`src/rtl/uart_forward_fifo.sv`:
```
// Forwarding FIFO between a UART RX driver and a UART TX driver, with optional
// single-word substitution and a tx_start/tx_ready replay handshake.
module uart_forward_fifo #(
    parameter int DATA_WIDTH = 8,
    parameter int FIFO_DEPTH = 16
) (
    input  logic                            sys_clk,
    input  logic                            rst,
    input  logic                            fwd_en,
    input  logic                            rx_new_data,
    input  logic [DATA_WIDTH-1:0]           rx_data,
    input  logic                            tx_ready,
    output logic                            tx_start,
    output logic [DATA_WIDTH-1:0]           tx_data,
    input  logic                            replace_en,
    input  logic [DATA_WIDTH-1:0]           match_data,
    input  logic [DATA_WIDTH-1:0]           replace_data,
    output logic [$clog2(FIFO_DEPTH+1)-1:0] fifo_count,
    output logic                            overflow,
    input  logic                            overflow_clr
);

    localparam int AW = $clog2(FIFO_DEPTH);
    localparam int CW = $clog2(FIFO_DEPTH + 1);
    localparam logic [CW-1:0] DEPTH_C = CW'(FIFO_DEPTH);

    typedef enum logic [1:0] {
        IDLE,
        START,
        BUSY_WAIT,
        DONE_WAIT
    } state_t;

    state_t                state_q;
    state_t                state_d;
    logic [DATA_WIDTH-1:0] mem [FIFO_DEPTH];
    logic [AW-1:0]         wr_ptr;
    logic [AW-1:0]         rd_ptr;
    logic [DATA_WIDTH-1:0] wr_word;
    logic                  push_req;
    logic                  full;
    logic                  push;
    logic                  pop;
    logic                  lost;

    assign push_req = rx_new_data && fwd_en;
    assign full     = (fifo_count == DEPTH_C);
    assign wr_word  = (replace_en && (rx_data == match_data)) ? replace_data : rx_data;
    // A pop in the same cycle frees the slot, so a push while full still lands.
    assign push     = push_req && (!full || pop);
    assign lost     = push_req && full && !pop;

    // NOTE: every variable written here gets a default first, so no latch is inferred.
    always_comb begin
        state_d = state_q;
        pop     = 1'b0;
        case (state_q)
            IDLE: begin
                if ((fifo_count != '0) && fwd_en && tx_ready) begin
                    pop     = 1'b1;
                    state_d = START;
                end
            end
            START:     state_d = BUSY_WAIT;
            BUSY_WAIT: if (!tx_ready) state_d = DONE_WAIT;
            DONE_WAIT: if (tx_ready) state_d = IDLE;
            default:   state_d = IDLE;
        endcase
    end

    // NOTE: sequential state uses non-blocking assignments so every flop samples pre-edge values.
    always_ff @(posedge sys_clk or negedge rst) begin
        if (!rst) begin
            state_q    <= IDLE;
            wr_ptr     <= '0;
            rd_ptr     <= '0;
            fifo_count <= '0;
            overflow   <= 1'b0;
            tx_start   <= 1'b0;
            tx_data    <= '0;
        end else begin
            state_q  <= state_d;
            tx_start <= pop;
            if (push) wr_ptr <= wr_ptr + AW'(1);
            if (pop) begin
                rd_ptr  <= rd_ptr + AW'(1);
                tx_data <= mem[rd_ptr];
            end
            case ({push, pop})
                2'b10:   fifo_count <= fifo_count + CW'(1);
                2'b01:   fifo_count <= fifo_count - CW'(1);
                default: fifo_count <= fifo_count;
            endcase
            if (lost) begin
                overflow <= 1'b1;
            end else if (overflow_clr) begin
                overflow <= 1'b0;
            end
        end
    end

    // NOTE: storage has no reset; pointers and count define which entries are valid.
    always_ff @(posedge sys_clk) begin
        if (push) mem[wr_ptr] <= wr_word;
    end

endmodule

```
`config.mk`:
```
export PLATFORM = ihp-sg13g2
export DESIGN_NAME = uart_forward_fifo
export DESIGN_NICKNAME = d
export VERILOG_FILES = /design/src/rtl/uart_forward_fifo.sv
export SDC_FILE = /design/constraint.sdc
export NUM_CORES = 1
export LEC_CHECK = 0
export BUFFER_PORTS_ARGS = -buffer_cell sg13g2_buf_1
export CORE_MARGIN = 17
export CORE_UTILIZATION = 40
export CTS_CLUSTER_DIAMETER = 60
export CTS_CLUSTER_SIZE = 7
export DETAILED_ROUTE_END_ITERATION = 7
export GPL_TIMING_DRIVEN = 0
export PLACE_DENSITY = 0.68
export REMOVE_ABC_BUFFERS = 1
export SLEW_MARGIN = 20
export SYNTH_ARGS = -nofsm -noshare
export SYNTH_HDL_FRONTEND = slang
export SYNTH_SLANG_ARGS = --single-unit
```
`constraint.sdc`:
```
create_clock -name sys_clk -period 1.8 [get_ports sys_clk]
set_clock_uncertainty 0.05 [all_clocks]
set_input_delay 0.18 -clock sys_clk [delete_from_list [all_inputs] [get_ports sys_clk]]
set_output_delay 0.18 -clock sys_clk [all_outputs]
set_load 0.02 [all_outputs]
```
== After elaboration in Yosys (flattened, before gate mapping) ==
Memories as Yosys holds them, arrays and structs flattened. A register that Yosys moved wholly into a read port is not among the register bits.
Index checks and enable logic that the tools add are counted.

* Mux-type cells: 12
* Add/sub/neg operators: 4
* Reductions and logical operators: 16
* Equality and inequality tests: 10

{| class="wikitable"
|+ Operator list
! operator !! count
|-
| case mux 5 bit (2 select lines) || 1
|-
| adder 4 x 1 -> 4 bit (second input constant) || 2
|-
| equality test 8 bit || 1
|-
| 2-to-1 mux 8 bit || 1
|-
| case mux 2 bit (4 select lines) || 1
|-
| logical AND 1 bit || 7
|-
| equality test 2 bit (second input constant) || 3
|-
| 2-to-1 mux 1 bit || 6
|-
| 2-to-1 mux 2 bit || 3
|-
| inequality test 2 bit (second input constant) || 3
|-
| adder 5 x 1 -> 5 bit (second input constant) || 1
|-
| equality test 5 bit (second input constant) || 1
|-
| nonzero test 5 bit || 1
|-
| subtractor 5 x 1 -> 5 bit (second input constant) || 1
|-
| equality test 2 x 1 -> 1 bit (second input constant) || 2
|-
| nonzero test 2 bit || 2
|-
| zero test 1 bit || 3
|-
| AND reduction 3 bit || 1
|-
| zero test 2 bit || 1
|-
| logical OR 1 bit || 1
|}

* Bits in registers: 17
* Memories kept: 1
* Input bits: 31
* Bits in writable memories: 128
* Output and inout bits: 15
* Logic and storage cells: 49

{| class="wikitable"
|+ Memories
! name !! words !! width !! rd ports !! clocked after memory_dff !! wr ports !! line !! RTL
|-
| mem || 16 || 8 || 1 || 1 || 1 || 36 || <nowiki>logic [DATA_WIDTH-1:0] mem [FIFO_DEPTH];</nowiki>
|}

== Logic depth before layout (Yosys ltp) ==
Gate-level depths: netlist of run 1.

* Word-level depth: 9
* Mapped depth: 10
* Mapped depth without buffers: 6

== Worst setup path before layout of run 1 ==
OpenSTA, ideal clock, no wires.

* Kind: flip-flop to flip-flop
* Start point: register fifo_count[0]
* End point: memory mem[14][5]
* Required time: 1.624 ns
* Setup slack: 0.472 ns
* Arrival time: 1.152 ns
* Stages on the path, launching flop included: 11
* Path buffers: 5
* Library setup time: 0.126 ns
* Clock period less this slack: 1.328 ns
* Cell sequence: dfrbpq_1 > buf_8 > nor4_2 > nand2_2 > buf_8 > buf_16 > o21ai_1 > buf_8 > buf_16 > nand2_2 > o21ai_1

* Longest elaborated chain between the ends: 9
* Elaborated cells between the ends (all ways): 11
* Those cells by class: 1 x eq/ne; 4 x mux; 6 x reduce/logical

{| class="wikitable"
|+ Ends and longest elaborated chain
! element !! line !! RTL
|-
| start, declared || 18 || <nowiki>output logic [$clog2(FIFO_DEPTH+1)-1:0] fifo_count,</nowiki>
|-
| start signal, assigned || 90 || <nowiki>2'b10: fifo_count <= fifo_count + CW'(1);</nowiki>
|-
| start signal, assigned || 91 || <nowiki>2'b01: fifo_count <= fifo_count - CW'(1);</nowiki>
|-
| start signal, assigned || 92 || <nowiki>default: fifo_count <= fifo_count;</nowiki>
|-
| nonzero test 5 bit || 59 || <nowiki>if ((fifo_count != '0) && fwd_en && tx_ready) begin</nowiki>
|-
| logical AND 1 bit (2 in a row) || 59 ||
|-
| 2-to-1 mux 1 bit || 59 ||
|-
| 2-to-1 mux 1 bit || 57 || <nowiki>case (state_q)</nowiki>
|-
| logical OR 1 bit (*) || 50 || <nowiki>assign push = push_req && (!full || pop);</nowiki>
|-
| logical AND 1 bit (*) || 50 ||
|-
| 2-to-1 mux 1 bit (*) || 104 || <nowiki>if (push) mem[wr_ptr] <= wr_word;</nowiki>
|-
| 2-to-1 mux 1 bit (not written as such) (*) || 104 ||
|-
| end, declared || 36 ||
|}

Mark *: on every way between the ends. The rest lies on a longest branch, timed or not.

== Worst setup path after layout of run 1 ==
* Start point: register fifo_count[3]
* End point: memory mem[3][6]

Same word-level chain as after synthesis.

==> results by group, run 1 <==
STA
  • Final Setup Violations: 0
  • Max-fanout violation count: 1
  • Slew margin rel.: around three quarters
  • RSZ-0062 raised after global routing: true
  • Fin crit share: approximately 90%
  • Tmin final: 1.67 ns
  • Worst-Margin Slew: 0.584 ns
  • Fmax: around 600 MHz
  • Max-slew violations: 0
  • Final Hold Fails: 0
  • Min Hold Slack: 0.0626 ns

Clock network
  • Worst-Skew Late Latency: roughly 0.37 ns
  • Max clock buf depth: 3
  • Clock Pin Slew Worst Setup and Hold Paths: roughly 0.020 ns
  • CTS Sinks: 153
  • H-tree levels: 5
  • Clock Tree Root: buf_8
  • Cts bufs inserted: between 40 and 50
  • TritonCTS clock tree: done

Finish
  • Multi-input gate area in the final layout: between 5000 and 6000 um^2
  • Register Area: about 7500 um^2
  • Final Cell Area: 16400 um^2
  • Synth-to-Final Area Change: 14.9%
  • Share of cells above drive strength 1: approximately 7.9%
  • Nets: 995
  • Fillers: 1998
  • Core Util, Final: a little under half
  • # diodes: 0

Power and ir drop
  • Leak: approximately 1.3 uW
  • Max VDD drop: roughly 0.0093 V
  • P per Cell Area: around 830 nW/um^2

Synth
  • Area fraction of the dominant cell type after synthesis: between 50% and 60%
  • Synth area leader: dfrbpq_1
  • Post-synthesis sequential area ratio: 52.6%
  • Yosys cell types: 33
  • Synth cell count leaders: 153 x dfrbpq_1, 153 x o21ai_1, 130 x nand2_1
  • Post-synthesis instance total: 720
  • Synth Cell Area: around 14000 um^2
  • Mean Syn Cell Area: a little under 20 um^2
  • Dominant cells by area after synthesis: dfrbpq_1 53%, o21ai_1 9.7%, mux4_1 7.5%
  • Top_reg_cell synth: dfrbpq_1
  • Post-synthesis register bit count: approximately 150
  • Yosys warnings: 1

Global routing
  • Metal3 Use GR: 12.1%
  • Grt Metal2 use: around 16%
  • First-pass GRT wire length: roughly 39000 um
  • GR Layer Usage Metal4: 0%
  • Vias in the first global route: 5712
  • Largest net degree at the start of global routing: 17
  • GRT Total Usage: ~7%
  • GRT overflow: 0
  • Initial antenna violation count: 0
  • Top Usage Layer GRT: Metal2

Worst hold path
  • Min-delay worst type: input pin to async pin

Detailed routing
  • Routed vias: around 5600
  • WL per Instance: approximately 26 um
  • DR vias/cell: 5.79
  • Starting DRT DRC Count: ~270
  • Antenna-violating nets left: 0
  • Final WL: roughly 25000 um
  • TritonRoute pass-1 iters: 6
  • Final routed DRC violation total: 0

Floorplan
  • I/O pins: between 40 and 50
  • Die height: about 220 um
  • DIE AREA: ~50000 um^2
  • Site Rows: just under 50
  • Starting Density: 40.9%
  • Core Footprint: 34900 um^2
  • Die width: between 200 and 250 um
  • # Taps: 0

Worst setup path
  • Most common cell on crit path: buf_2
  • CP max stage delay: 0.22 ns
  • Crit-path max FO: 8
  • Crit start category: flop
  • WP data arrival: 1.85 ns
  • Critical path type: flop to flop
  • Worst EP required: roughly 2.0 ns
  • Crit path cell chain: nor4_2, nand2_2, buf_1, buf_2, buf_2, o21ai_1, buf_2, buf_2, nand2_1, o21ai_1
  • Crit-path slowest cell: dfrbpq_1
  • CP Capture Type: flop

Status
  • Failing checks: max-fanout violations
  • Status: finished with violations

Placement
  • DP HPWL: 19200 um
  • Number of I/O port buffers: 45
  • GP Congestion: ~0.54
  • DP Area: approximately 15000 um^2

Job
  • MaxCap Viol Count: 0
==> worst max-delay path, delay by kind of cell, from the launching register on <==
kind	cells	cell delay [ns]
buf+inv	5	0.72
simple gates	3	0.34
compound gates	2	0.19
flops	1	0.22
==> path summary, 6_finish.rpt <==
kind	from	end	slack (ns)	cells past startpoint
max	fifo_count[3]$_DFFE_PN0P_	mem[3][6]$_DFFE_PP_	0.13	10
min	rst	tx_data[5]$_DFFE_PN0P_	0.06	2
max reg2reg	fifo_count[3]$_DFFE_PN0P_	mem[3][6]$_DFFE_PP_	0.13	10
min reg2reg	mem[6][5]$_DFFE_PP_	mem[6][5]$_DFFE_PP_	0.23	2
max in group asynchronous	rst	tx_data[0]$_DFFE_PN0P_	1.33	3
min in group sys_clk	replace_data[7]	mem[15][7]$_DFFE_PP_	0.08	4
==> per-layer routing <==
metal	wire length, um	vias to the layer above	part of all wire [%]
Metal2	12800	2543	50
Metal1	-	2973	-
Metal3	12000	86	47
Metal5	10	-	0.040
Metal4	534	4	2.1
==> registers in the layout, summed over array words and instances, names as in the netlist <==
| name | count |
|---|---|
| state_q | 2 |
| tx_data | 8 |
| overflow | 1 |
| mem | 128 |
| tx_start | 1 |
| rd_ptr | 4 |
| fifo_count | 5 |
| wr_ptr | 4 |
==> cell usage in the layout, fill, tap and decap left out, types with 3 or more instances in the layout <==
master / netlist / layout
o21ai_1: 153 / 153
dfrbpq_1: 153 / 153
nand2_1: 130 / 130
tiehi: 1 / 128
buf_1: 6 / 127
buf_8: 31 / 33
inv_1: 24 / 31
mux4_1: 28 / 28
nor3_1: 26 / 26
mux2_1: 23 / 23
nor2_1: 18 / 18
a21oi_1: 16 / 16
buf_16: 7 / 16
nand2_2: 14 / 14
nand2b_1: 12 / 12
xnor2_1: 11 / 11
xor2_1: 9 / 9
buf_2: 21 / 9
and2_1: 6 / 6
nor4_1: 6 / 6
a21o_1: 3 / 3
==> cells by family after synthesis <==
group / after synthesis / synth area share [%]
xor gates and xnor gates: 20 / 2.04
buffers and inverters: 98 / 10.8
muxes: 52 / 10.6
and+or+nand+nor: 223 / 12.8
DFF: 153 / 52.6
other: 1 / 0.0510
AOI/OAI and AO/OA: 173 / 11.1
==> timing repair <==
action / 4_1_cts / 5_1_grt
setup buffers: 7 / 4
endpoints found under the hold margin: 2 / 0
pin swaps: 4 / 1
setup endpoints to repair: 19 / 61
gates resized for setup: 6 / 5
hold buffers: 2 / 0
==> through the flow <==
stage	setup TNS, ns	setup slack, ns	power, uW	instances
5_1_grt	-0.00306	-0.00173	14200	969
3_3_place_gp	-23.47	-0.368	9730	819
4_1_cts	0	0.0108	13700	965
6_report	0	0.134	13600	969
2_1_floorplan	0	0.162	9000	774
3_5_place_dp	-4.57	-0.316	9830	900
==> layout make-up <==
class	count	area share, %
sequential	153	45.8
clock buffer	49	9.20
clock inverter	7	0.233
multi-input combinational	468	31.8
timing repair buffer	139	6.42
inverter	25	0.843
tie	128	5.68
==> power breakdown <==
part | total, uW | internal [uW] | switching (uW)
Clock | 3820 | 2640 | 1170
Combinational | 2780 | 1380 | 1400
Sequential | 7020 | 6530 | 491
Note: power is estimated with default switching activity, not from simulation.
==> run 2, diff against run 1 <==
--- a/config.mk
+++ b/config.mk
@@ -8,11 +8,10 @@
 export BUFFER_PORTS_ARGS = -buffer_cell sg13g2_buf_1
 export CORE_MARGIN = 17
 export CORE_UTILIZATION = 40
-export CTS_CLUSTER_DIAMETER = 60
 export CTS_CLUSTER_SIZE = 7
 export DETAILED_ROUTE_END_ITERATION = 7
 export GPL_TIMING_DRIVEN = 0
-export PLACE_DENSITY = 0.68
+export PLACE_DENSITY = 0.7
 export REMOVE_ABC_BUFFERS = 1
 export SLEW_MARGIN = 20
 export SYNTH_ARGS = -nofsm -noshare
==> constraint.sdc (replaced) <==
create_clock -name sys_clk -period 1.5 [get_ports sys_clk]
set_clock_uncertainty 0.05 [all_clocks]
set_input_delay 0.15 -clock sys_clk [delete_from_list [all_inputs] [get_ports sys_clk]]
set_output_delay 0.15 -clock sys_clk [all_outputs]
set_load 0.02 [all_outputs]
==> results by group, run 2 (synthesis results as in run 1) <==
Worst setup path
  • Worst r2r src: fifo_count[1]$_DFFE_PN0P_ (was fifo_count[3]$_DFFE_PN0P_)
  • Critical path type: flop to flop (unchanged)
  • Worst EP required: 1.70 ns (was 1.99 ns)
  • Crit-path max FO: 8 (unchanged)
  • Most common cell on crit path: buf_1 (was buf_2)
  • Setup crit start: fifo_count[1]$_DFFE_PN0P_ (was fifo_count[3]$_DFFE_PN0P_)
  • Crit path cell chain: nor4_2, nand2_2, buf_4, o21ai_1, buf_1, buf_1, buf_1, buf_1, buf_1, o21ai_1 (was nor4_2, nand2_2, buf_1, buf_2, buf_2, o21ai_1, buf_2, buf_2, nand2_1, o21ai_1)
  • CP Capture Type: flop (unchanged)
  • Kind of cell adding the most delay to the critical path: buffers and inverters (unchanged)
  • CP max stage delay: 0.20 ns (was 0.22 ns)
  • Crit start category: flop (unchanged)
  • WP data arrival: 1.64 ns (was 1.85 ns)
  • Crit-path slowest cell: dfrbpq_2 (was dfrbpq_1)
  • Bufs and invs on worst path: 6 (was 5)

Clock network
  • CTS Sinks: 153 (unchanged)
  • H-tree levels: 5 (unchanged)
  • Clock Pin Slew Worst Setup and Hold Paths: 0.02 ns (about the same)
  • Worst-Skew Late Latency: 0.37 ns (about the same)
  • Cts bufs inserted: 49 (unchanged)
  • TritonCTS clock tree: done (unchanged)
  • Max clock buf depth: 3 (unchanged)
  • Clock Tree Root: buf_8 (unchanged)

Floorplan
  • # Taps: 0 (unchanged)
  • Core Footprint: 34900 um^2 (unchanged)
  • Die width: 223 um (unchanged)
  • Site Rows: 49 (unchanged)
  • Starting Density: 40.9% (unchanged)
  • DIE AREA: 49600 um^2 (unchanged)
  • I/O pins: 46 (unchanged)
  • Die height: 223 um (unchanged)

Finish
  • Share of cells above drive strength 1: 11.6% (was 7.95%)
  • Most frequent cells in the layout: 153 x o21ai_1, 150 x dfrbpq_1, 130 x nand2_1 (was 153 x o21ai_1, 153 x dfrbpq_1, 130 x nand2_1)
  • Core Util, Final: 47.8% (was 46.9%)
  • Leading cell type in the layout, fill and taps excluded: o21ai_1
  • Biggest regs: mem (128), tx_data (8), fifo_count (5) (unchanged)
  • Fillers: 1922 (was 1998)
  • Nets: 1007 (was 995)
  • Largest register FFs: 128 (unchanged)
  • # diodes: 0 (unchanged)
  • Synth-to-Final Area Change: 17.1% (was 14.9%)
  • Top reg by flops: mem (unchanged)
  • Final std cells w/o fill: 981 (was 969)

Power and ir drop
  • Max VDD drop: 0.0210 V (was 0.00932 V)
  • P per Cell Area: 987 nW/um^2 (was 833 nW/um^2)
  • Leak: 1.26 uW (about the same)

Detailed routing
  • Starting DRT DRC Count: 330 (was 268)
  • Antenna-violating nets left: 0 (unchanged)
  • DR vias/cell: 5.76 (was 5.79)
  • Routed vias: 5653 (was 5606)
  • Final routed DRC violation total: 0 (unchanged)
  • WL per Instance: 26.7 um (was 26.1 um)
  • TritonRoute pass-1 iters: 4 (was 6)
  • Final WL: 26100 um (was 25300 um)

STA
  • Fmax: 694 MHz (was 600 MHz)
  • Tmin final: 1.44 ns (was 1.67 ns)
  • Final worst slack: 0.0593 ns (was 0.134 ns)
  • Max-fanout violation count: 1 (unchanged)
  • Fin Setup TNS: 0 ns (unchanged)
  • Final Hold Fails: 0 (unchanged)
  • Slew margin rel.: 86.3% (was 76.7%)
  • Fin crit share: 96.0% (was 92.6%)
  • Max-slew violations: 0 (unchanged)
  • Final Setup Violations: 0 (unchanged)
  • Worst-Margin Slew: 0.345 ns (was 0.584 ns)
  • Min Hold Slack: 0.0511 ns (was 0.0626 ns)

Worst hold path
  • Min-delay worst type: input pin to async pin (unchanged)

Placement
  • DP HPWL: 19200 um (about the same)
  • Placed cells: 900 (unchanged)
  • Number of I/O port buffers: 45 (unchanged)
  • Placement Setup Slack: -0.468 ns (was -0.316 ns)
  • GP Congestion: 0.528 (was 0.542)

Job
  • MaxCap Viol Count: 0 (unchanged)

Global routing
  • Vias in the first global route: 5920 (was 5712)
  • GRT overflow: 0 (unchanged)
  • Largest net degree at the start of global routing: 17 (unchanged)
  • Initial antenna violation count: 0 (unchanged)
  • First-pass GRT wire length: 40000 um (was 39000 um)
  • GRT Total Usage: 7.12% (was 6.93%)

Status
  • Failing checks: max-fanout violations (unchanged)
  • Status: finished with violations (unchanged)
[run 2: power by group]
group | switching (uW) | internal (uW)
Sequential | 591 | 7850
Clock | 1410 | 3170
Combinational | 1700 | 1720
Total | 3700 | 12700
[run 2: worst reg2reg max path: stages, from the launching register on]
cell	delay (ns)
dfrbpq_2	0.20
nor4_2	0.18
nand2_2	0.13
buf_4	0.13
o21ai_1	0.17
buf_1	0.12
buf_1	0.07
buf_1	0.06
buf_1	0.06
buf_1	0.10
o21ai_1	0.06
[run 2: what timing repair did]
action,4_1_cts,5_1_grt
endpoints found under the setup margin,136,95
cloned,0,0
pin swaps,6,5
setup buffers,16,9
hold buffers,2,0
resized for setup,25,28
hold endpoints to repair,3,0
[run 2: through the flow]
stage,power (uW),area [um^2]
CTS,16400,16500
global placement,11600,14100
global route,17100,16700
floorplan,10800,13800
finish,16400,16700
detailed placement,11800,14700
[run 2: path summary, 6_finish.rpt]
| check | end | slack (ns) | cells after the start |
|---|---|---|---|
| max in group asynchronous | rd_ptr[2]$_DFFE_PN0P_ | 0.77 | 4 |
| min reg2reg | mem[1][2]$_DFFE_PP_ | 0.23 | 2 |
| min in group sys_clk | mem[11][4]$_DFFE_PP_ | 0.08 | 4 |
| max | mem[5][5]$_DFFE_PP_ | 0.06 | 10 |
| min | tx_data[5]$_DFFE_PN0P_ | 0.05 | 2 |
| max reg2reg | mem[5][5]$_DFFE_PP_ | 0.06 | 10 |
[run 2: final cells by class]
cell class	instances	area (um^2)	share of cell area (%)
flip-flops and latches	153	7500	45.0
multi-input cells	468	5220	31.3
clock buffers	49	1500	9.03
repair buffers	151	1340	8.03
tie cells	128	929	5.57
inverters	25	138	0.827
clock inverters	7	38.1	0.229
[run 2: per-layer routing]
metal	up-vias	GRT usage (%)	part of all wire, %	wire, um
Metal5	-	0	0.088	23
Metal4	2	0.186	2.4	632
Metal3	77	12.0	46	11900
Metal2	2584	16.8	52	13600
Metal1	2990	-	-	-
==> run 3, diff against run 2 <==
--- a/config.mk
+++ b/config.mk
@@ -11,6 +11,7 @@
 export CTS_CLUSTER_SIZE = 7
 export DETAILED_ROUTE_END_ITERATION = 7
 export GPL_TIMING_DRIVEN = 0
+export MAX_ROUTING_LAYER = Metal4
 export PLACE_DENSITY = 0.7
 export REMOVE_ABC_BUFFERS = 1
 export SLEW_MARGIN = 20
==> results by group, run 3 (synthesis results as in run 1) <==
Worst setup path
  • Crit start category: flop (unchanged)
  • FF-to-FF setup slack: 0.06 ns (about the same)
  • Most common cell on crit path: buf_1 (unchanged)
  • Setup crit start: fifo_count[1]$_DFFE_PN0P_ (unchanged)
  • R2r endpoint: mem[5][5]$_DFFE_PP_ (unchanged)
  • R2R cell count: 10 (unchanged)
  • Crit-path slowest cell: dfrbpq_2 (unchanged)
  • CP max stage delay: 0.20 ns (about the same)
  • CP Capture Type: flop (unchanged)
  • WP data arrival: 1.64 ns (about the same)
  • Worst EP required: 1.70 ns (about the same)
  • Crit-path max FO: 8 (unchanged)
  • Crit path cell chain: nor4_2, nand2_2, buf_4, o21ai_1, buf_1, buf_1, buf_1, buf_1, buf_1, o21ai_1 (unchanged)
  • Worst r2r src: fifo_count[1]$_DFFE_PN0P_ (unchanged)
  • Critical path type: flop to flop (unchanged)

Floorplan
  • Site Rows: 49 (unchanged)
  • # Taps: 0 (unchanged)
  • DIE AREA: 49600 um^2 (unchanged)
  • Starting Density: 40.9% (unchanged)
  • Die height: 223 um (unchanged)
  • Core Footprint: 34900 um^2 (unchanged)
  • I/O pins: 46 (unchanged)
  • Die width: 223 um (unchanged)

Detailed routing
  • WL per Instance: 26.6 um (was 26.7 um)
  • Metal3 routed WL: 11900 um (about the same)
  • Routed vias: 5648 (was 5653)
  • TritonRoute pass-1 iters: 4 (unchanged)
  • Starting DRT DRC Count: 337 (was 330)
  • Metal4 wire len: 677 um (was 632 um)
  • Final WL: 26100 um (unchanged)
  • Antenna-violating nets left: 0 (unchanged)
  • Final routed DRC violation total: 0 (unchanged)
  • Metal2 Wirelength: 13500 um (was 13600 um)
  • DR vias/cell: 5.75 (was 5.76)

STA
  • Worst-Margin Slew: 0.368 ns (was 0.345 ns)
  • Slew margin rel.: 85.3% (was 86.3%)
  • Tmin final: 1.44 ns (about the same)
  • Fmax: 696 MHz (was 694 MHz)
  • Max-slew violations: 0 (unchanged)
  • Fin Setup TNS: 0 ns (unchanged)
  • Final Setup Violations: 0 (unchanged)
  • Max-fanout violation count: 1 (unchanged)
  • Fin crit share: 95.7% (was 96.0%)
  • Final Hold Fails: 0 (unchanged)

Global routing
  • Initial antenna violation count: 0 (unchanged)
  • GR Layer Usage Metal4: 0.222% (was 0.186%)
  • GRT Total Usage: 9.86% (was 7.12%)
  • Metal3 Use GR: 11.9% (was 12.0%)
  • Grt Metal2 use: 16.9% (was 16.8%)
  • Largest net degree at the start of global routing: 17 (unchanged)
  • First-pass GRT wire length: 40200 um (was 40000 um)
  • GRT overflow: 0 (unchanged)
  • Vias in the first global route: 5947 (was 5920)
  • Top Usage Layer GRT: Metal2 (unchanged)

Status
  • Failing checks: max-fanout violations (unchanged)
  • Status: finished with violations (unchanged)

Finish
  • # diodes: 0 (unchanged)
  • Synth-to-Final Area Change: 17.1% (about the same)
  • Top reg by flops: mem (unchanged)
  • Register Area: 7500 um^2 (about the same)
  • Share of cells above drive strength 1: 11.7% (was 11.6%)
  • Final std cells w/o fill: 982 (was 981)
  • Most frequent cells in the layout: 153 x o21ai_1, 149 x dfrbpq_1, 130 x nand2_1 (was 153 x o21ai_1, 150 x dfrbpq_1, 130 x nand2_1)
  • Biggest regs: mem (128), tx_data (8), fifo_count (5) (unchanged)
  • Fillers: 1922 (unchanged)
  • Leading cell type in the layout, fill and taps excluded: o21ai_1 (unchanged)
  • Multi-input gate area in the final layout: 5220 um^2 (unchanged)
  • Largest register FFs: 128 (unchanged)
  • Nets: 1008 (was 1007)

Power and ir drop
  • Max VDD drop: 0.0209 V (was 0.0210 V)
  • Overall power: 16500 uW (was 16400 uW)
  • P per Cell Area: 987 nW/um^2 (about the same)
  • Leak: 1.25 uW (was 1.26 uW)

Placement
  • Number of I/O port buffers: 45 (unchanged)
  • DP HPWL: 19200 um (unchanged)
  • GP Congestion: 0.661 (was 0.528)
  • Placed cells: 900 (unchanged)

Clock network
  • TritonCTS clock tree: done (unchanged)
  • Clock Pin Slew Worst Setup and Hold Paths: 0.02 ns (about the same)
  • Cts bufs inserted: 49 (unchanged)
  • Worst-Skew Late Latency: 0.37 ns (about the same)
  • Max clock buf depth: 3 (unchanged)
  • H-tree levels: 5 (unchanged)
  • Clock Tree Root: buf_8 (unchanged)
  • CTS Sinks: 153 (unchanged)

Worst hold path
  • Min-delay worst type: input pin to async pin (unchanged)

Job
  • MaxCap Viol Count: 0 (unchanged)
[run 3: changes by cell type in the layout (fill, tap and decap cells not counted), sizes merged]
cell | before | now
buf | 198 | 199
[run 3: critical path, delay by kind of cell, from the launching register on]
kind,cells,cell delay [ns]
buffers and inverters,6,0.52
AND/OR/NAND/NOR,2,0.30
AO/OA/AOI/OAI,2,0.24
flip-flops,1,0.20
[run 3: metal layers]
metal   share of wire, %  vias up
Metal3                46       82
Metal1                 -     2993
Metal5                 0        -
Metal4               2.6        0
Metal2                52     2573
[run 3: metrics by stage]
step	setup WS (ns)	cell area [um^2]	hold WS [ns]	util (%)
2_1_floorplan	-0.138	13800	0.174	-
3_3_place_gp	-0.635	14100	0.221	40.4
3_5_place_dp	-0.468	14700	0.225	42.1
4_1_cts	0.00749	16500	0.0392	47.2
5_1_grt	-0.00603	16700	0.0367	47.8
6_report	0.0639	16700	0.0548	47.8
[run 3: cell type report]
type                            instances  share of cell area [%]
Sequential cell                       153                    45.0
Multi-Input combinational cell        468                    31.3
Clock buffer                           49                    9.02
Timing Repair Buffer                  152                    8.07
Tie cell                              128                    5.57
Inverter                               25                   0.827
Clock inverter                          7                   0.229
[run 3: power breakdown]
group / internal, uW / switching (uW)
registers: 7850 / 593
logic: 1720 / 1710
clock network: 3170 / 1410
[run 3: worst max-delay path by stage]
stage	endpoint	slack (ns)	depth (start not counted)
after floorplan	tx_data[6]$_DFFE_PN0P_	-0.14	3
after global placement	tx_data[2]$_DFFE_PN0P_	-0.64	5
after detailed placement	mem[12][3]$_DFFE_PP_	-0.47	9
after CTS	tx_data[5]$_DFFE_PN0P_	0.007	8
after global routing	mem[5][5]$_DFFE_PP_	-0.006	10
final	mem[5][5]$_DFFE_PP_	0.06	10
[run 3: what timing repair did]
| action | 4_1_cts | 5_1_grt |
|---|---|---|
| endpoints found under the hold margin | 3 | 0 |
| setup endpoints to repair | 136 | 92 |
| resized for setup | 25 | 29 |
| setup buffers | 16 | 10 |
| pin swaps | 6 | 6 |
| cloned | 0 | 0 |
| hold buffers | 2 | 0 |
